`src/rtl/audio_pkg.sv`:
```
// Shared audio types and default geometry for the codec DAC path.
// The frame type is fixed at the default sample width; parameterised blocks carry frames as flat vectors.
package audio_pkg;

    localparam int DEF_SAMPLE_WIDTH = 16;
    localparam int DEF_SLOT_WIDTH   = 32;
    localparam int DEF_BCLK_DIV     = 18;
    localparam int DEF_FIFO_DEPTH   = 4;

    typedef enum logic {
        FMT_LJ  = 1'b0,
        FMT_I2S = 1'b1
    } fmt_e;

    typedef struct packed {
        logic [DEF_SAMPLE_WIDTH-1:0] left;
        logic [DEF_SAMPLE_WIDTH-1:0] right;
    } frame_t;

endpackage

```
`src/rtl/sample_fifo.sv`:
```
// Synchronous frame FIFO with occupancy output; pop never bypasses a same-cycle push.
module sample_fifo #(
    parameter int WIDTH = 32,
    parameter int DEPTH = 4
) (
    input  logic                   clk,
    input  logic                   rst_n,
    input  logic                   push,
    input  logic                   pop,
    input  logic [WIDTH-1:0]       wr_data,
    output logic [WIDTH-1:0]       rd_data,
    output logic                   full,
    output logic                   empty,
    output logic [$clog2(DEPTH):0] level
);

    localparam int AW = $clog2(DEPTH);
    localparam logic [AW-1:0] PTR_STEP = AW'(1'b1);
    localparam logic [AW:0]   CNT_STEP = (AW+1)'(1'b1);
    localparam logic [AW:0]   CNT_FULL = (AW+1)'(DEPTH);

    logic [WIDTH-1:0] mem_r [DEPTH];
    logic [AW-1:0]    wr_ptr_r;
    logic [AW-1:0]    rd_ptr_r;
    logic [AW:0]      count_r;
    logic             do_push_s;
    logic             do_pop_s;

    assign full      = (count_r == CNT_FULL);
    assign empty     = (count_r == {(AW+1){1'b0}});
    assign do_push_s = push & ~full;
    assign do_pop_s  = pop & ~empty;
    assign rd_data   = mem_r[rd_ptr_r];
    assign level     = count_r;

    // Storage, pointers (wrap naturally at power-of-two depth) and occupancy.
    always_ff @(posedge clk or negedge rst_n) begin
        if (!rst_n) begin
            for (int i = 0; i < DEPTH; i++) begin
                mem_r[i] <= {WIDTH{1'b0}};
            end
            wr_ptr_r <= {AW{1'b0}};
            rd_ptr_r <= {AW{1'b0}};
            count_r  <= {(AW+1){1'b0}};
        end else begin
            if (do_push_s) begin
                mem_r[wr_ptr_r] <= wr_data;
                wr_ptr_r        <= wr_ptr_r + PTR_STEP;
            end
            if (do_pop_s) begin
                rd_ptr_r <= rd_ptr_r + PTR_STEP;
            end
            case ({do_push_s, do_pop_s})
                2'b10:   count_r <= count_r + CNT_STEP;
                2'b01:   count_r <= count_r - CNT_STEP;
                default: count_r <= count_r;
            endcase
        end
    end

endmodule

```
`src/rtl/i2s_stereo_streamer.sv`:
```
// Stereo DAC serialiser: derives BCLK/DACLRCK from the master clock and shifts buffered
// PCM frames out MSB-first in I2S or left-justified format, emitting silence on underrun.
module i2s_stereo_streamer
    import audio_pkg::*;
#(
    parameter int SAMPLE_WIDTH = DEF_SAMPLE_WIDTH,
    parameter int SLOT_WIDTH   = DEF_SLOT_WIDTH,
    parameter int BCLK_DIV     = DEF_BCLK_DIV,
    parameter int FIFO_DEPTH   = DEF_FIFO_DEPTH
) (
    input  logic                          clk,
    input  logic                          rst_n,
    input  logic                          enable,
    input  logic                          fmt_i2s,
    input  logic                          s_valid,
    output logic                          s_ready,
    input  logic [SAMPLE_WIDTH-1:0]       s_left,
    input  logic [SAMPLE_WIDTH-1:0]       s_right,
    output logic [$clog2(FIFO_DEPTH):0]   fifo_level,
    output logic                          underrun,
    output logic                          aud_bclk,
    output logic                          aud_daclrck,
    output logic                          aud_dacdat
);

    localparam int FW = 2 * SAMPLE_WIDTH;
    localparam int DW = $clog2(BCLK_DIV);
    localparam int PW = $clog2(SLOT_WIDTH);
    localparam logic [DW-1:0] DIV_LAST = DW'(BCLK_DIV - 1);
    localparam logic [DW-1:0] DIV_STEP = DW'(1'b1);
    localparam logic [PW-1:0] POS_LAST = PW'(SLOT_WIDTH - 1);
    localparam logic [PW-1:0] POS_STEP = PW'(1'b1);
    localparam logic [SAMPLE_WIDTH-1:0] MSB_MASK = {1'b1, {(SAMPLE_WIDTH-1){1'b0}}};

    logic             run_r;
    logic [DW-1:0]    div_r;
    logic             bclk_r;
    logic             lrck_r;
    logic [PW-1:0]    pos_r;
    logic [FW-1:0]    frame_r;
    fmt_e             fmt_r;
    logic             dacdat_r;
    logic             underrun_r;

    logic [DW-1:0]    div_nxt;
    logic             bclk_nxt;
    logic             lrck_nxt;
    logic [PW-1:0]    pos_nxt;
    logic [FW-1:0]    frame_nxt;
    fmt_e             fmt_nxt;
    logic             dacdat_nxt;
    logic             start_s;
    logic             frame_start_s;
    logic [PW:0]      bit_off_s;
    logic [SAMPLE_WIDTH-1:0] sample_s;

    logic [FW-1:0]    head_s;
    logic             full_s;
    logic             empty_s;

    sample_fifo #(
        .WIDTH (FW),
        .DEPTH (FIFO_DEPTH)
    ) u_fifo (
        .clk     (clk),
        .rst_n   (rst_n),
        .push    (s_valid),
        .pop     (frame_start_s),
        .wr_data ({s_left, s_right}),
        .rd_data (head_s),
        .full    (full_s),
        .empty   (empty_s),
        .level   (fifo_level)
    );

    assign s_ready     = ~full_s;
    assign start_s     = enable & ~run_r;
    assign aud_bclk    = bclk_r;
    assign aud_daclrck = lrck_r;
    assign aud_dacdat  = dacdat_r;
    assign underrun    = underrun_r;

    // Next serial state; dacdat is derived from the next state so it tracks slot/frame updates in the same edge.
    always_comb begin
        div_nxt       = div_r;
        bclk_nxt      = bclk_r;
        lrck_nxt      = lrck_r;
        pos_nxt       = pos_r;
        frame_start_s = 1'b0;
        if (!enable) begin
            div_nxt  = {DW{1'b0}};
            bclk_nxt = 1'b0;
            lrck_nxt = 1'b0;
            pos_nxt  = {PW{1'b0}};
        end else if (start_s) begin
            div_nxt       = {DW{1'b0}};
            bclk_nxt      = 1'b0;
            lrck_nxt      = 1'b0;
            pos_nxt       = {PW{1'b0}};
            frame_start_s = 1'b1;
        end else if (div_r == DIV_LAST) begin
            div_nxt  = {DW{1'b0}};
            bclk_nxt = ~bclk_r;
            if (bclk_r && (pos_r == POS_LAST)) begin
                pos_nxt       = {PW{1'b0}};
                lrck_nxt      = ~lrck_r;
                frame_start_s = lrck_r;
            end else if (bclk_r) begin
                pos_nxt = pos_r + POS_STEP;
            end else begin
                pos_nxt = pos_r;
            end
        end else begin
            div_nxt = div_r + DIV_STEP;
        end

        if (!enable) begin
            frame_nxt = {FW{1'b0}};
            fmt_nxt   = FMT_LJ;
        end else if (frame_start_s) begin
            frame_nxt = empty_s ? {FW{1'b0}} : head_s;
            fmt_nxt   = fmt_e'(fmt_i2s);
        end else begin
            frame_nxt = frame_r;
            fmt_nxt   = fmt_r;
        end

        sample_s  = lrck_nxt ? frame_nxt[SAMPLE_WIDTH-1:0] : frame_nxt[FW-1:SAMPLE_WIDTH];
        // I2S at p=0 wraps the offset to a huge value, which shifts the mask out and yields 0.
        bit_off_s  = {1'b0, pos_nxt} - {{PW{1'b0}}, (fmt_nxt == FMT_I2S)};
        dacdat_nxt = |(sample_s & (MSB_MASK >> bit_off_s));
    end

    // Serial state and registered codec pins.
    always_ff @(posedge clk or negedge rst_n) begin
        if (!rst_n) begin
            run_r      <= 1'b0;
            div_r      <= {DW{1'b0}};
            bclk_r     <= 1'b0;
            lrck_r     <= 1'b0;
            pos_r      <= {PW{1'b0}};
            frame_r    <= {FW{1'b0}};
            fmt_r      <= FMT_LJ;
            dacdat_r   <= 1'b0;
            underrun_r <= 1'b0;
        end else begin
            run_r      <= enable;
            div_r      <= div_nxt;
            bclk_r     <= bclk_nxt;
            lrck_r     <= lrck_nxt;
            pos_r      <= pos_nxt;
            frame_r    <= frame_nxt;
            fmt_r      <= fmt_nxt;
            dacdat_r   <= dacdat_nxt;
            underrun_r <= frame_start_s & empty_s;
        end
    end

endmodule

```
`config.mk`:
```
export PLATFORM = asap7
export DESIGN_NAME = i2s_stereo_streamer
export DESIGN_NICKNAME = d
export VERILOG_FILES = /design/src/rtl/audio_pkg.sv /design/src/rtl/sample_fifo.sv /design/src/rtl/i2s_stereo_streamer.sv
export SDC_FILE = /design/constraint.sdc
export NUM_CORES = 1
export LEC_CHECK = 0
export ABC_AREA = 0
export BUFFER_PORTS_ARGS = -buffer_cell BUFx2_ASAP7_75t_R
export CAP_MARGIN = 10
export CORE_ASPECT_RATIO = 0.8
export CORE_MARGIN = 2
export CORE_UTILIZATION = 40
export CORNER = TC
export CTS_BUF_LIST = BUFx16f_ASAP7_75t_R
export DETAILED_ROUTE_END_ITERATION = 7
export GPL_TIMING_DRIVEN = 1
export MAX_ROUTING_LAYER = M5
export PLACE_DENSITY = 0.68
export SLEW_MARGIN = 30
export SYNTH_ARGS = -nofsm -noshare
export SYNTH_HDL_FRONTEND = slang
export SYNTH_SLANG_ARGS = --single-unit
```
`constraint.sdc`:
```
# times in ps, capacitances in fF
create_clock -name clk -period 590 [get_ports clk]
set_clock_uncertainty 10 [all_clocks]
set_input_delay 118 -clock clk [delete_from_list [all_inputs] [get_ports clk]]
set_output_delay 118 -clock clk [all_outputs]
set_load 10 [all_outputs]
```
# --- After elaboration in Yosys (flattened, before gate mapping) ---
# Index checks and enable logic that the tools add are counted.
# Widths: inputs -> output; s select.
word_totals:
  regBits: 183
  in_bits: 37
  word_cells: 82
classes:
  n_addsub: 7
  magnitude_cmp: 3
  eq_ne: 6
  shift: 1
  mux: 32
  bitwise: 12
  reduce_logical: 5
ops:
  columns: ["cell", "n"]
  rows:
  - ["$mux 32", 6]
  - ["$bwmux 128", 1]
  - ["$bmux 32 s2", 1]
  - ["$demux 32 s2", 1]
  - ["$mux 5", 8]
  - ["$and 16x16->16", 1]
  - ["$mux 16", 1]
  - ["$reduce_or 16->1", 1]
  - ["$shr 16x6->16 const A", 1]
  - ["$mux 1", 13]
  - ["$add 5x1->5 const B", 2]
  - ["$eq 5x5->1 const B", 2]
  - ["$ge 3x3->1 const B", 2]
  - ["$not 2->3", 2]
  - ["$pmux 3 s2", 1]
  - ["$sub 5x1->6", 1]
  - ["$not 1->1", 5]
  - ["$add 2x1->2 const B", 2]
  - ["$and 1x1->1", 4]
  - ["$add 3x1->3 const B", 1]
  - ["$eq 3x3->1 const B", 1]
  - ["$logic_not 3->1", 1]
  - ["$lt 3x1->1 const B", 1]
  - ["$ne 3x1->1 const B", 1]
  - ["other kinds (5)", 6]

# --- Depth between registers and ports, before layout ---
# Gate-level depths: netlist (run 1).
depth:
  word_depth: 12
  depth_mapped: 13
  depth_no_buf: 11

# --- Modules after synthesis ---
# From an unflattened synthesis (run 1), not the netlist that was laid out.
hier_totals:
  hier_cells: 1013
  hier_area_um2: 144.663
modules_own_cells:
  columns: ["mod", "instances", "cells_per_inst", "area_each_um2", "seq_area_each_um2"]
  rows:
  - ["sample_fifo", 1, 708, 102.716, 51.176]
  - ["i2s_stereo_streamer", 1, 305, 41.947, 18.196]

# --- Worst setup path before layout (run 1) ---
# OpenSTA, ideal clock, no wires.
synth_timing:
  path_kind: "input -> register"
  from: "input port enable"
  to: "register dacdat_r (netlist: aud_dacdat)"
  arrival_time_ps: 424.8
  required_ps: 571.7
  slack_ps: 146.8
  cell_stages: 11
  path_buffers: 3
  cell_sequence: "BUFx2 > NAND2x1 > OAI21x1 > BUFx3 > NAND2x1 > BUFx2 > OAI22x1 > AO21x1 > AO222x2 > OA211x2 > OA21x2"
synth_between:
  elab_chain_cells: 9
  word_cells_on_any_way: 16
  classes_between: "add/sub (1); shift (1); mux (11); bitwise (2); reduce/logical (1)"
synth_lines:
  columns: ["element", "line", "source"]
  rows:
  - ["start: declaration", "i2s_stereo_streamer.sv:13", "input logic enable,"]
  - ["$and 1x1->1", "i2s_stereo_streamer.sv:77", "assign start_s = enable & ~run_r;"]
  - ["$mux 1", "i2s_stereo_streamer.sv:95", "end else if (start_s) begin"]
  - ["$mux 1", "i2s_stereo_streamer.sv:90", "if (!enable) begin"]
  - ["$mux 1", "i2s_stereo_streamer.sv:120", "end else if (frame_start_s) begin"]
  - ["$mux 1", "i2s_stereo_streamer.sv:117", "if (!enable) begin"]
  - ["$sub 5x1->6", "i2s_stereo_streamer.sv:130", "bit_off_s = {1'b0, pos_nxt} - {{PW{1'b0}}, (fmt_nxt == FMT_I2S)};"]
  - ["$shr 16x6->16", "i2s_stereo_streamer.sv:131", "dacdat_nxt = |(sample_s & (MSB_MASK >> bit_off_s));"]
  - ["$and 16x16->16 (*)", "i2s_stereo_streamer.sv:131", null]
  - ["$reduce_or 16->1 (*)", "i2s_stereo_streamer.sv:131", null]
  - ["net dacdat_nxt", "i2s_stereo_streamer.sv:51", "logic dacdat_nxt;"]
  - ["end signal: assignment", "i2s_stereo_streamer.sv:154", "dacdat_r <= dacdat_nxt;"]
  - ["end: declaration", "i2s_stereo_streamer.sv:42", "logic dacdat_r;"]
# The timed path passes the listed nets; every way through them passes the cells marked *.
# A chain may end at the register's enable or synchronous reset.

# --- Worst setup path in the final report (run 1) ---
layout_timing:
  from: "register pos_r[0]"
  to: "register dacdat_r (netlist: aud_dacdat)"
layout_between:
  word_cells_on_any_way: 25
  classes_between: "add/sub (2); eq/ne (1); shift (1); mux (18); bitwise (1); reduce/logical (2)"
layout_rtl:
  columns: ["element", "line", "source"]
  rows:
  - ["start: declaration", "i2s_stereo_streamer.sv:39", "logic [PW-1:0] pos_r;"]
  - ["start signal: assignment", "i2s_stereo_streamer.sv:141", "pos_r <= {PW{1'b0}};"]
  - ["start signal: assignment", "i2s_stereo_streamer.sv:151", "pos_r <= pos_nxt;"]
  - ["$eq 5x5->1", "i2s_stereo_streamer.sv:104", "if (bclk_r && (pos_r == POS_LAST)) begin"]
  - ["$logic_and 1x1->1", "i2s_stereo_streamer.sv:104", null]
  - ["$mux 1", "i2s_stereo_streamer.sv:104", null]
  - ["$mux 1", "i2s_stereo_streamer.sv:101", "end else if (div_r == DIV_LAST) begin"]
  - ["$mux 1", "i2s_stereo_streamer.sv:95", null]
  - ["$mux 1", "i2s_stereo_streamer.sv:90", null]
  - ["$mux 32", "i2s_stereo_streamer.sv:120", null]
  - ["$mux 32", "i2s_stereo_streamer.sv:117", null]
  - ["net frame_nxt[24]", "i2s_stereo_streamer.sv:49", "logic [FW-1:0] frame_nxt;"]
  - ["$mux 16", "i2s_stereo_streamer.sv:128", "sample_s = lrck_nxt ? frame_nxt[SAMPLE_WIDTH-1:0] : frame_nxt[FW-1:SAMPLE_WIDTH];"]
  - ["$and 16x16->16", "i2s_stereo_streamer.sv:131", null]
  - ["$reduce_or 16->1", "i2s_stereo_streamer.sv:131", null]
  - ["net dacdat_nxt", "i2s_stereo_streamer.sv:51", null]
# The timed path passes the listed nets, and every way through them passes these cells.

==> reports/qor.json, run 1 <==
{
  "run_status": {"value": "completed"},
  "die_width": {"value": 24.85, "unit": "um"},
  "holdBufCountCts": {"value": 0},
  "detailed_place_hpwl": {"value": 1.812, "unit": "mm"},
  "post_synthesis_register_bit_count": {"value": 183},
  "hold_class": {"value": "in -> async"},
  "layout.cell_area.non_filler": {"value": 160.3, "unit": "um^2"},
  "r2r_cells": {"value": 12},
  "clock.fmax": {"value": 1.946, "unit": "GHz"},
  "final_worst_path_cycle_share": {"value": 87.09, "unit": "%"},
  "global_route_wire_length_before_repair": {"value": 4.300, "unit": "mm"},
  "clk_pin_slew_worst_paths": {"value": 15, "unit": "ps"},
  "setup-tns-final": {"value": 0, "unit": "ps"},
  "tritoncts": {"value": "built"},
  "slew_headroom": {"value": 34.75, "unit": "%"},
  "grt_pass1_vias": {"value": 7973},
  "power_per_cell_area": {"value": 11280, "unit": "nW/um^2"},
  "dr_wl_cell": {"value": 2.095, "unit": "um"},
  "port-buffer-count": {"value": 44},
  "detail_route.iter0.violations": {"value": 269},
  "postRouteWirelength": {"value": 2.736, "unit": "mm"},
  "drv_slew": {"value": 0},
  "hold_viol_final": {"value": 0},
  "vias": {"value": 9043},
  "m3_length": {"value": 1.293, "unit": "mm"},
  "arrival": {"value": 555, "unit": "ps"},
  "syn-instance-count": {"value": 965},
  "cpMaxStageDelayCell": {"value": "DFFASRHQNx1"},
  "crit_path_start_kind": {"value": "register"},
  "max_h_tree_level": {"value": 4},
  "max_cap_violations": {"value": 0},
  "initial_utilization": {"value": 40.61, "unit": "%"},
  "die-area": {"value": 513.7, "unit": "um^2"},
  "post_synth_instance_area": {"value": 139.1, "unit": "um^2"},
  "drtAntennaViolNets": {"value": 0},
  "yosysWarningCount": {"value": 1},
  "cts_buffers": {"value": 17},
  "gr-usage-all-layers": {"value": 8.346, "unit": "%"},
  "worst_skew_pair.late_latency": {"value": 64, "unit": "ps"},
  "routed_length_on_m2": {"value": 1.165, "unit": "mm"},
  "fraction_of_the_yosys_area_taken_by_sequential_cells": {"value": 49.88, "unit": "%"},
  "cts_setup_buffers": {"value": 0},
  "grt_max_degree": {"value": 93},
  "routed-wl-m4": {"value": 232, "unit": "um"},
  "cts-resized-gates": {"value": 0},
  "crit_path_end_kind": {"value": "register"},
  "diodes": {"value": 0},
  "critical_path.max_fanout": {"value": 17},
  "placedInstanceArea": {"value": 151.0, "unit": "um^2"},
  "placementRows": {"value": 61},
  "synthToLayoutAreaGrowth": {"value": 15.24, "unit": "%"},
  "avgSynthCellArea": {"value": 0.1441, "unit": "um^2"},
  "gp_congestion": {"value": 0.6103},
  "synth_flop_cell": {"value": "DFFASRHQNx1"},
  "ios": {"value": 45},
  "root_buffer": {"value": "BUFx16f"},
  "design_power_total": {"value": 0.001808, "unit": "W"},
  "post-synth-top-area-cell": {"value": "DFFASRHQNx1"},
  "nets": {"value": 1208},
  "report.final.setup_viol": {"value": 0},
  "rsz_0062_raised_after_global_routing": {"value": "no"},
  "total_leakage_power": {"value": 107.4, "unit": "nW"},
  "die-height": {"value": 20.68, "unit": "um"},
  "synthTopCellsByArea": {"value": "DFFASRHQNx1, AO21x1, NOR2x1, OA211x2, NAND2x1"},
  "overflow": {"value": 0},
  "vdd_drop_max": {"value": 3.231, "unit": "mV"},
  "detailedRoute.firstPassIterationCount": {"value": 4},
  "yosys.area.top_type_share": {"value": 49.88, "unit": "%"},
  "drcViolationCount": {"value": 0},
  "timing_worst_slew_pin_value": {"value": 208.8, "unit": "ps"},
  "synth-async-reset-ratio": {"value": 100.0, "unit": "%"},
  "core_area": {"value": 342.4, "unit": "um^2"},
  "post_synth_num_cell_types": {"value": 37},
  "biggest_cell_delay_along_the_critical_path": {"value": 71, "unit": "ps"},
  "final_period_minus_worst_setup_slack": {"value": 513.8, "unit": "ps"},
  "timing.critical_path.mode_cell": {"value": "OA21x2"},
  "avgViaCountPerCell": {"value": 6.924},
  "timing.setup.critical_path_class": {"value": "reg -> reg"},
  "clock_sink_count": {"value": 183},
  "drive_above_1_share": {"value": 25.68, "unit": "%"},
  "crit_path_cell_trace": {"value": "OR3x1 > OR4x2 > OAI21x1 > BUFx3 > BUFx6f > NOR2x1 > OA21x2 > AND2x2 > AO21x1 > AO222x2 > OA211x2 > OA21x2"},
  "clockBufferDepth": {"value": 2},
  "critPathRequiredTime": {"value": 632, "unit": "ps"}
}
==> synthesized netlist by cell type (8+ instances only) <==
library cell  count
BUFx2            57
AND3x1           20
NAND2x1          60
OAI22x1           9
AO21x1          170
DFFASRHQNx1     183
NOR2x1          141
OA211x2          77
OR3x1            10
OR2x2            19
INVx1            81
OA21x2           31
OAI21x1           8
XNOR2x2           8
AND2x2           50
==> layout make-up <==
cell class / instances / area (um^2)
Fill cell: 1679 / 182.1
Sequential cell: 183 / 69.37
Multi-Input combinational cell: 631 / 60.64
Tie cell: 183 / 8.004
Timing Repair Buffer: 72 / 6.926
Clock buffer: 17 / 5.453
Inverter: 83 / 3.660
Tap cell: 122 / 3.558
Clock inverter: 15 / 2.654
==> placed cells by master, fill, tap and decap left out, types with 2 or more instances in the layout <==
| cell | instances |
|---|---|
| OAI21x1 | 8 |
| BUFx24 | 2 |
| DFFASRHQNx1 | 183 |
| BUFx3 | 18 |
| INVx5 | 3 |
| OR4x1 | 4 |
| OA211x2 | 77 |
| BUFx6f | 7 |
| NAND2x1 | 60 |
| BUFx2 | 43 |
| OA21x2 | 31 |
| INVx6 | 2 |
| INVx1 | 81 |
| NAND3x1 | 3 |
| NOR2x1 | 141 |
| CKINVDCx6p67 | 2 |
| XOR2x2 | 6 |
| AND2x2 | 50 |
| INVx2 | 4 |
| AO222x2 | 2 |
| TIEHIx1 | 183 |
| OR3x1 | 10 |
| OR2x2 | 19 |
| BUFx16f | 17 |
| AND3x1 | 20 |
| OAI22x1 | 9 |
| AND4x1 | 2 |
| XNOR2x2 | 8 |
| AO21x1 | 170 |
==> flip-flops by register name, indices dropped and copies added (netlist names), 2 cells and up <==
signal	cells
div_r	5
frame_r	32
pos_r	5
u_fifo.level	3
u_fifo.mem_r	128
u_fifo.rd_ptr_r	2
u_fifo.wr_ptr_r	2
==> cell families (layout without fill, tap and decap cells) <==
family / after synthesis / after routing / synth area share (%)
and+or+nand+nor: 316 / 316 / 20.28
xor gates and xnor gates: 14 / 14 / 1.615
other: 1 / 183 / 0.03145
AOI/OAI and AO/OA: 301 / 301 / 21.71
DFF: 183 / 183 / 49.88
buffers and inverters: 150 / 187 / 6.479
==> routing by layer <==
| metal | vias to the layer above | global-route usage, % | part of all wire [%] |
|---|---|---|---|
| M4 | 46 | 1.774 | 8.5 |
| M6 | 0 | - | 0 |
| M7 | - | - | 0 |
| M3 | 459 | 12.09 | 47 |
| M1 | 3437 | - | - |
| M2 | 5101 | 16.35 | 43 |
| M5 | 0 | 1.199 | 1.6 |
==> metrics by stage <==
stage	cells	utilization [%]	setup WS, ps	hold slack (ps)
floorplan	1147	-	146.8	55.32
global placement	1270	44.10	85.73	59.88
detailed placement	1270	44.10	82.28	60.14
CTS	1302	46.46	79.40	60.36
global route	1306	46.80	61.04	45.45
finish	1306	46.80	76.16	49.26
==> path summary, 6_finish.rpt <==
check                                      start                to  slack (ps)
worst max register to register          pos_r[0]        aud_dacdat          76
worst min-delay path                       rst_n          underrun          49
worst max-delay path                    pos_r[0]        aud_dacdat          76
max in group asynchronous                  rst_n        frame_r[2]         350
min in group clk                u_fifo.mem_r[98]  u_fifo.mem_r[98]          60
worst min register to register  u_fifo.mem_r[98]  u_fifo.mem_r[98]          60
==> critical path, delay by kind of cell, from the launching register on <==
kind	cells	cell delay [ps]
AND/OR/NAND/NOR	4	134
buffers and inverters	2	70
AO/OA/AOI/OAI	6	211
flip-flops	1	71
==> report_power, final <==
part           total (W)  internal [W]  leakage [nW]  switching [W]
logic           0.000765      0.000399          66.4       0.000366
clock network   0.000389      0.000215          10.8       0.000175
registers       0.000653      0.000542          30.2       0.000111
total            0.00181       0.00116           107       0.000652
(Power assumes the default switching activity.)
==> inputs of run 2 (changes only) <==
--- a/config.mk
+++ b/config.mk
@@ -8,7 +8,6 @@
 export ABC_AREA = 0
 export BUFFER_PORTS_ARGS = -buffer_cell BUFx2_ASAP7_75t_R
 export CAP_MARGIN = 10
-export CORE_ASPECT_RATIO = 0.8
 export CORE_MARGIN = 2
 export CORE_UTILIZATION = 40
 export CORNER = TC
==> constraint.sdc (replaced) <==
# times in ps, capacitances in fF
create_clock -name clk -period 630 [get_ports clk]
set_clock_uncertainty 10 [all_clocks]
set_input_delay 31.5 -clock clk [delete_from_list [all_inputs] [get_ports clk]]
set_output_delay 31.5 -clock clk [all_outputs]
set_load 10 [all_outputs]
==> reports/qor.json, run 2 (synthesized netlist as in run 1, its figures left out) <==
{
  "run_status": {"value": "completed"},
  "root_buffer": {"value": "BUFx16f"},
  "port-buffer-count": {"value": 44, "change": "unchanged"},
  "rsz_0062_raised_after_global_routing": {"value": "no"},
  "fillCellCount": {"value": 1761, "change": "+4.9%"},
  "largest-register": {"value": "u_fifo.mem_r"},
  "vias": {"value": 9266, "change": "+2.5%"},
  "crit_path_start_kind": {"value": "register"},
  "power_per_cell_area": {"value": 10300, "unit": "nW/um^2", "change": "-8.7%"},
  "cts-resized-gates": {"value": 0, "change": "unchanged"},
  "setup-tns-final": {"value": 0, "unit": "ps", "change": "unchanged"},
  "drv_slew": {"value": 0, "change": "unchanged"},
  "gr-usage-all-layers": {"value": 8.522, "unit": "%", "change": "+0.18 points"},
  "tritoncts": {"value": "built"},
  "drcViolationCount": {"value": 0, "change": "unchanged"},
  "max_h_tree_level": {"value": 4, "change": "unchanged"},
  "vdd_drop_max": {"value": 3.356, "unit": "mV", "change": "+3.9%"},
  "critPathRequiredTime": {"value": 672, "unit": "ps", "change": "+40 ps"},
  "global_route_wire_length_before_repair": {"value": 4.338, "unit": "mm", "change": "+0.88%"},
  "grt_pass1_vias": {"value": 8362, "change": "+4.9%"},
  "critical_path.max_fanout": {"value": 17, "change": "unchanged"},
  "cts_buffers": {"value": 17, "change": "unchanged"},
  "leading_cell_types_in_the_layout_fill_and_taps_excluded": {"value": "DFFASRHQNx1, TIEHIx1, AO21x1"},
  "detailed_place_hpwl": {"value": 1.753, "unit": "mm", "change": "-3.3%"},
  "clock.fmax": {"value": 1.875, "unit": "GHz", "change": "-3.6%"},
  "dr_wl_cell": {"value": 2.014, "unit": "um", "change": "-3.9%"},
  "total_leakage_power": {"value": 109.8, "unit": "nW", "change": "+2.2%"},
  "biggest_cell_delay_along_the_critical_path": {"value": 72, "unit": "ps", "change": "about the same"},
  "placementRows": {"value": 68, "change": "+11%"},
  "die-height": {"value": 22.65, "unit": "um", "change": "+9.5%"},
  "gp_congestion": {"value": 0.5903, "change": "-3.3%"},
  "intPower": {"value": 0.001078, "unit": "W", "change": "-6.8%"},
  "diodes": {"value": 0, "change": "unchanged"},
  "synthToLayoutAreaGrowth": {"value": 17.28, "unit": "%"},
  "p_seq_share": {"value": 36.4, "unit": "%", "change": "+0.3 points"},
  "detailedRoute.firstPassIterationCount": {"value": 4, "change": "unchanged"},
  "arrival": {"value": 575, "unit": "ps", "change": "+19 ps"},
  "netSwitchingPower": {"value": 0.0006017, "unit": "W", "change": "-7.7%"},
  "critical_path_capture_point": {"value": "aud_dacdat"},
  "grt_max_degree": {"value": 123, "change": "+32%"},
  "final.setup.worst_slack": {"value": 96.70, "unit": "ps", "change": "+20.54 ps"},
  "max_cap_violations": {"value": 0, "change": "unchanged"},
  "clock_sink_count": {"value": 183, "change": "unchanged"},
  "core_area": {"value": 341.1, "unit": "um^2", "change": "-0.40%"},
  "layout.cell_area.non_filler": {"value": 163.1, "unit": "um^2", "change": "+1.8%"},
  "die_width": {"value": 22.65, "unit": "um", "change": "-8.9%"},
  "initial_utilization": {"value": 40.77, "unit": "%", "change": "+0.16 points"},
  "clockBufferDepth": {"value": 2, "change": "unchanged"},
  "reg.largest.list": {"value": "u_fifo.mem_r (128), frame_r (32)"},
  "placedInstanceArea": {"value": 150.3, "unit": "um^2", "change": "-0.42%"},
  "drive_above_1_share": {"value": 28.22, "unit": "%", "change": "+2.5 points"},
  "clk_pin_slew_worst_paths": {"value": 15, "unit": "ps", "change": "about the same"},
  "final_period_minus_worst_setup_slack": {"value": 533.3, "unit": "ps", "change": "+19.46 ps"},
  "crit_path_end_kind": {"value": "register"},
  "crit-reg2reg-capture": {"value": "aud_dacdat"},
  "cpMaxStageDelayCell": {"value": "DFFASRHQNx1"},
  "reg2reg_slack": {"value": 97, "unit": "ps", "change": "+21 ps"},
  "timing_worst_slew_pin_value": {"value": 265.4, "unit": "ps", "change": "+56.62 ps"},
  "crit_path_cell_trace": {"value": "NAND2x1 > OR5x1 > BUFx3 > OR3x1 > NAND3x1 > INVx2 > OR2x2 > OA211x2 > OR4x1 > AO221x1 > OA21x2"},
  "report.final.setup_viol": {"value": 0, "change": "unchanged"},
  "detail_route.iter0.violations": {"value": 206, "change": "-23%"},
  "postRouteWirelength": {"value": 2.743, "unit": "mm", "change": "+0.26%"},
  "sw_frac_of_total": {"value": 35.83, "unit": "%", "change": "-0.22 points"},
  "pwr-share-comb": {"value": 42.4, "unit": "%", "change": "about the same"},
  "hold_class": {"value": "in -> reg"},
  "overflow": {"value": 0, "change": "unchanged"},
  "timing.setup.critical_path_class": {"value": "reg -> reg"},
  "avgViaCountPerCell": {"value": 6.803, "change": "-1.7%"},
  "largest_reg_flops": {"value": 128, "change": "unchanged"},
  "slew_headroom": {"value": 17.05, "unit": "%", "change": "-18 points"},
  "cts_setup_buffers": {"value": 0, "change": "unchanged"},
  "min_from": {"value": "s_left[8]"},
  "place_ws": {"value": 112.2, "unit": "ps", "change": "+29.90 ps"},
  "rr_startpoint": {"value": "div_r[2]"},
  "ios": {"value": 45, "change": "unchanged"},
  "hold_viol_final": {"value": 0, "change": "unchanged"},
  "r2r_cells": {"value": 11, "change": "-1"},
  "die-area": {"value": 512.8, "unit": "um^2", "change": "-0.18%"},
  "nets": {"value": 1250, "change": "+3.5%"},
  "final_worst_path_cycle_share": {"value": 84.65, "unit": "%", "change": "-2.4 points"},
  "drtAntennaViolNets": {"value": 0, "change": "unchanged"},
  "cp-startpoint": {"value": "div_r[2]"},
  "worst_skew_pair.late_latency": {"value": 65, "unit": "ps", "change": "about the same"},
  "share_clk_of_total_power": {"value": 21.1, "unit": "%", "change": "-0.4 points"}
}
## run 2: cell count changes in the layout (fill, tap and decap cells not counted), sizes merged
cell	before	now
BUF	89	131
CKINVDC	5	3
INV	93	95
## run 2: critical path, delay by kind of cell, from the launching register on
family | cells | cell delay [ps]
and+or+nand+nor | 6 | 258
buffers and inverters | 2 | 92
AOI/OAI and AO/OA | 3 | 84
DFF | 1 | 72
## run 2: worst min path at each step
| stage | depth (start not counted) | slack, ps | to |
|---|---|---|---|
| floorplan | 0 | 0.3 | aud_bclk |
| global placement | 1 | 41 | u_fifo.wr_ptr_r[0] |
| detailed placement | 1 | 43 | u_fifo.level[1] |
| CTS | 3 | 0.04 | u_fifo.mem_r[45] |
| global route | 3 | 0.6 | u_fifo.mem_r[28] |
| finish | 3 | 3 | u_fifo.mem_r[56] |
## run 2: power groups by stage
| stage | combinational [W] | clock [W] | sequential [W] |
|---|---|---|---|
| 2_1_floorplan | 0.000629 | 0 | 0.000606 |
| 3_3_place_gp | 0.000693 | 0 | 0.000617 |
| 3_5_place_dp | 0.000696 | 0 | 0.000618 |
| 4_1_cts | 0.000705 | 0.000357 | 0.000613 |
| 5_1_grt | 0.000751 | 0.000367 | 0.000621 |
| 6_report | 0.000713 | 0.000355 | 0.000612 |
## run 2: layout make-up
class                      instances  area, um^2  area share (%)
clock buffer                      17       5.453           3.343
clock inverter                    15       2.100           1.287
inverter                          83       3.660           2.244
multi-input combinational        631       60.64           37.18
sequential                       183       69.37           42.54
tap                              136       3.966           2.432
tie                              183       8.004           4.908
timing repair buffer             114       9.900           6.070
## run 2: per-stage QoR
stage	power, W	utilization [%]	instances	hold WS, ps
6_report	0.001680	47.82	1362	2.575
4_1_cts	0.001675	47.39	1357	0.03915
2_1_floorplan	0.001235	-	1147	0.3373
5_1_grt	0.001738	47.82	1362	0.6270
3_5_place_dp	0.001314	44.08	1274	42.63
3_3_place_gp	0.001310	44.08	1274	41.24
## run 2: timing repair
action,CTS,global route
hold endpoints to repair,190,1
hold buffers,51,1
endpoints found under the setup margin,0,0
## run 2: layer usage
| metal | vias up | GRT usage, % | wire length [um] |
|---|---|---|---|
| M2 | 5289 | 15.54 | 1098 |
| M7 | - | - | 0 |
| M5 | 0 | 1.478 | 56 |
| M3 | 411 | 13.32 | 1375 |
| M6 | 0 | - | 0 |
| M4 | 45 | 1.494 | 211 |
| M1 | 3521 | - | - |
==> inputs of run 3 (changes only) <==
--- a/config.mk
+++ b/config.mk
@@ -15,7 +15,7 @@
 export DETAILED_ROUTE_END_ITERATION = 7
 export GPL_TIMING_DRIVEN = 1
 export MAX_ROUTING_LAYER = M5
-export PLACE_DENSITY = 0.68
+export PLACE_DENSITY = 0.7
 export SLEW_MARGIN = 30
 export SYNTH_ARGS = -nofsm -noshare
 export SYNTH_HDL_FRONTEND = slang
==> constraint.sdc (replaced) <==
# times in ps, capacitances in fF
create_clock -name clk -period 440 [get_ports clk]
set_clock_uncertainty 10 [all_clocks]
set_input_delay 22 -clock clk [delete_from_list [all_inputs] [get_ports clk]]
set_output_delay 22 -clock clk [all_outputs]
set_load 10 [all_outputs]
==> reports/qor.json, run 3 (synthesized netlist as in run 1, its figures left out) <==
{
  "run_status": {"value": "completed"},
  "timing.setup.critical_path_class": {"value": "reg -> reg"},
  "root_buffer": {"value": "BUFx16f"},
  "gp_congestion": {"value": 0.6108, "change": "+3.5%"},
  "leading_cell_types_in_the_layout_fill_and_taps_excluded": {"value": "DFFASRHQNx1, TIEHIx1, AO21x1"},
  "initial_utilization": {"value": 40.77, "unit": "%", "change": "unchanged"},
  "dr_wl_cell": {"value": 2.026, "unit": "um", "change": "+0.62%"},
  "clock_sink_count": {"value": 183, "change": "unchanged"},
  "total_leakage_power": {"value": 113.5, "unit": "nW", "change": "+3.3%"},
  "worst_skew_pair.late_latency": {"value": 63, "unit": "ps", "change": "-2 ps"},
  "r2r_cells": {"value": 10, "change": "-1"},
  "drcViolationCount": {"value": 0, "change": "unchanged"},
  "min_from": {"value": "s_right[0]"},
  "postRouteWirelength": {"value": 2.845, "unit": "mm", "change": "+3.7%"},
  "drv_slew": {"value": 0, "change": "unchanged"},
  "grt_pass1_vias": {"value": 8734, "change": "+4.4%"},
  "max_cap_violations": {"value": 0, "change": "unchanged"},
  "critPathRequiredTime": {"value": 486, "unit": "ps", "change": "-185 ps"},
  "detailed_place_hpwl": {"value": 1.848, "unit": "mm", "change": "+5.4%"},
  "synthToLayoutAreaGrowth": {"value": 19.19, "unit": "%"},
  "worstHoldEndpoint": {"value": "u_fifo.mem_r[64]"},
  "critical_path.max_fanout": {"value": 7, "change": "-10"},
  "die_width": {"value": 22.65, "unit": "um", "change": "unchanged"},
  "max_h_tree_level": {"value": 4, "change": "unchanged"},
  "rr_startpoint": {"value": "div_r[2]"},
  "cts_buffers": {"value": 17, "change": "unchanged"},
  "rsz_0062_raised_after_global_routing": {"value": "no"},
  "grt_max_degree": {"value": 107, "change": "-13%"},
  "final_worst_path_cycle_share": {"value": 96.81, "unit": "%", "change": "+12 points"},
  "hold_class": {"value": "in -> reg"},
  "clock.fmax": {"value": 2.348, "unit": "GHz", "change": "+25%"},
  "power_per_cell_area": {"value": 14560, "unit": "nW/um^2", "change": "+41%"},
  "detailedRoute.firstPassIterationCount": {"value": 4, "change": "unchanged"},
  "overflow": {"value": 0, "change": "unchanged"},
  "instances_no_fill": {"value": 1404, "change": "+3.1%"},
  "avgViaCountPerCell": {"value": 6.743, "change": "-0.89%"},
  "crit_path_start_kind": {"value": "register"},
  "hold_viol_final": {"value": 0, "change": "unchanged"},
  "placementRows": {"value": 68, "change": "unchanged"},
  "die-height": {"value": 22.65, "unit": "um", "change": "unchanged"},
  "fillCellCount": {"value": 1694, "change": "-3.8%"},
  "largest-register": {"value": "u_fifo.mem_r"},
  "final.setup.worst_slack": {"value": 14.02, "unit": "ps", "change": "-82.68 ps"},
  "report.final.setup_viol": {"value": 0, "change": "unchanged"},
  "largest_reg_flops": {"value": 128, "change": "unchanged"},
  "drtAntennaViolNets": {"value": 0, "change": "unchanged"},
  "detail_route.iter0.violations": {"value": 264, "change": "+28%"},
  "arrival": {"value": 472, "unit": "ps", "change": "-103 ps"},
  "core_area": {"value": 341.1, "unit": "um^2", "change": "unchanged"},
  "diodes": {"value": 0, "change": "unchanged"},
  "port-buffer-count": {"value": 44, "change": "unchanged"},
  "vdd_drop_max": {"value": 5.502, "unit": "mV", "change": "+64%"},
  "reg2reg_slack": {"value": 14, "unit": "ps", "change": "-83 ps"},
  "timing_worst_slew_pin_value": {"value": 207.0, "unit": "ps", "change": "-58.45 ps"},
  "nets": {"value": 1292, "change": "+3.4%"},
  "vias": {"value": 9467, "change": "+2.2%"},
  "clockBufferDepth": {"value": 2, "change": "unchanged"},
  "global_route_wire_length_before_repair": {"value": 4.521, "unit": "mm", "change": "+4.2%"},
  "final_period_minus_worst_setup_slack": {"value": 426.0, "unit": "ps", "change": "-107.3 ps"},
  "drive_above_1_share": {"value": 30.52, "unit": "%", "change": "+2.3 points"},
  "crit-reg2reg-capture": {"value": "aud_dacdat"},
  "design_power_total": {"value": 0.002413, "unit": "W", "change": "+44%"},
  "ios": {"value": 45, "change": "unchanged"},
  "crit_path_end_kind": {"value": "register"},
  "place_ws": {"value": -7.206, "unit": "ps", "change": "-119.4 ps"},
  "clk_pin_slew_worst_paths": {"value": 15, "unit": "ps", "change": "about the same"},
  "slew_headroom": {"value": 35.32, "unit": "%", "change": "+18 points"},
  "min_path_cells": {"value": 5, "change": "+2"},
  "gr-usage-all-layers": {"value": 8.855, "unit": "%", "change": "+0.33 points"},
  "place.detailed.instances": {"value": 1300, "change": "+2.0%"},
  "die-area": {"value": 512.8, "unit": "um^2", "change": "unchanged"},
  "tritoncts": {"value": "built"},
  "reg.largest.list": {"value": "u_fifo.mem_r (128), frame_r (32)"}
}
==> run 3: area by class of cell <==
cell class / count / area (um^2) / share of cell area [%]
Tap cell: 136 / 3.966 / 2.393
Timing Repair Buffer: 155 / 12.80 / 7.723
Sequential cell: 183 / 69.37 / 41.85
Clock inverter: 15 / 1.706 / 1.029
Inverter: 83 / 3.660 / 2.208
Clock buffer: 17 / 5.453 / 3.290
Tie cell: 183 / 8.004 / 4.829
Multi-Input combinational cell: 632 / 60.78 / 36.67
==> run 3: power breakdown <==
group | switching, W | total, W | internal (W)
clock | 0.000216 | 0.000496 | 0.000280
combinational | 0.000498 | 0.00104 | 0.000540
sequential | 0.000151 | 0.000879 | 0.000728
total | 0.000865 | 0.00241 | 0.00155
==> run 3: how the worst max path moves through the flow <==
stage	startpoint	endpoint	slack (ps)	cells past startpoint
after floorplan	pos_r[0]	aud_dacdat	15	11
after global placement	div_r[2]	aud_dacdat	-2	10
after detailed placement	div_r[2]	aud_dacdat	-7	10
after CTS	div_r[2]	aud_dacdat	4	10
after global routing	div_r[1]	aud_dacdat	3	12
final	div_r[2]	aud_dacdat	14	10
==> run 3: repair_timing <==
item | in CTS | in global routing
setup buffers | 0 | 0
hold endpoints to repair | 167 | 6
cloned | 0 | 1
hold buffers | 70 | 1
gates resized for setup | 1 | 1
pin swaps | 1 | 1
endpoints found under the setup margin | 1 | 1
==> run 3: per-stage QoR <==
| step | utilization [%] | cell area [um^2] | TNS (ps) | hold slack, ps |
|---|---|---|---|---|
| 2_1_floorplan | - | 147.0 | 0 | -9.163 |
| 3_3_place_gp | 44.94 | 153.3 | -1.515 | 28.30 |
| 3_5_place_dp | 44.94 | 153.3 | -7.206 | 27.72 |
| 4_1_cts | 48.54 | 165.5 | 0 | 0.8838 |
| 5_1_grt | 48.60 | 165.7 | 0 | 3.947 |
| 6_report | 48.60 | 165.7 | 0 | 4.265 |
==> run 3: per-layer routing <==
metal | part of all wire (%) | global-route usage, % | routed length [um]
M2 | 40 | 16.20 | 1124
M3 | 50 | 13.68 | 1421
M4 | 8.4 | 1.752 | 239
M5 | 2.1 | 1.486 | 60
M6 | 0 | - | 0
M7 | 0 | - | 0
==> run 3: worst max-delay path: stages, from the launching register on <==
cell and delay, ps:
DFFASRHQNx1 62, NAND2x1 22, OR5x2 64, OA21x2 31, OR3x2 48, AND3x2 27, AO22x2 30, OA211x2 37
OR4x1 39, AO221x1 29, OA21x2 18
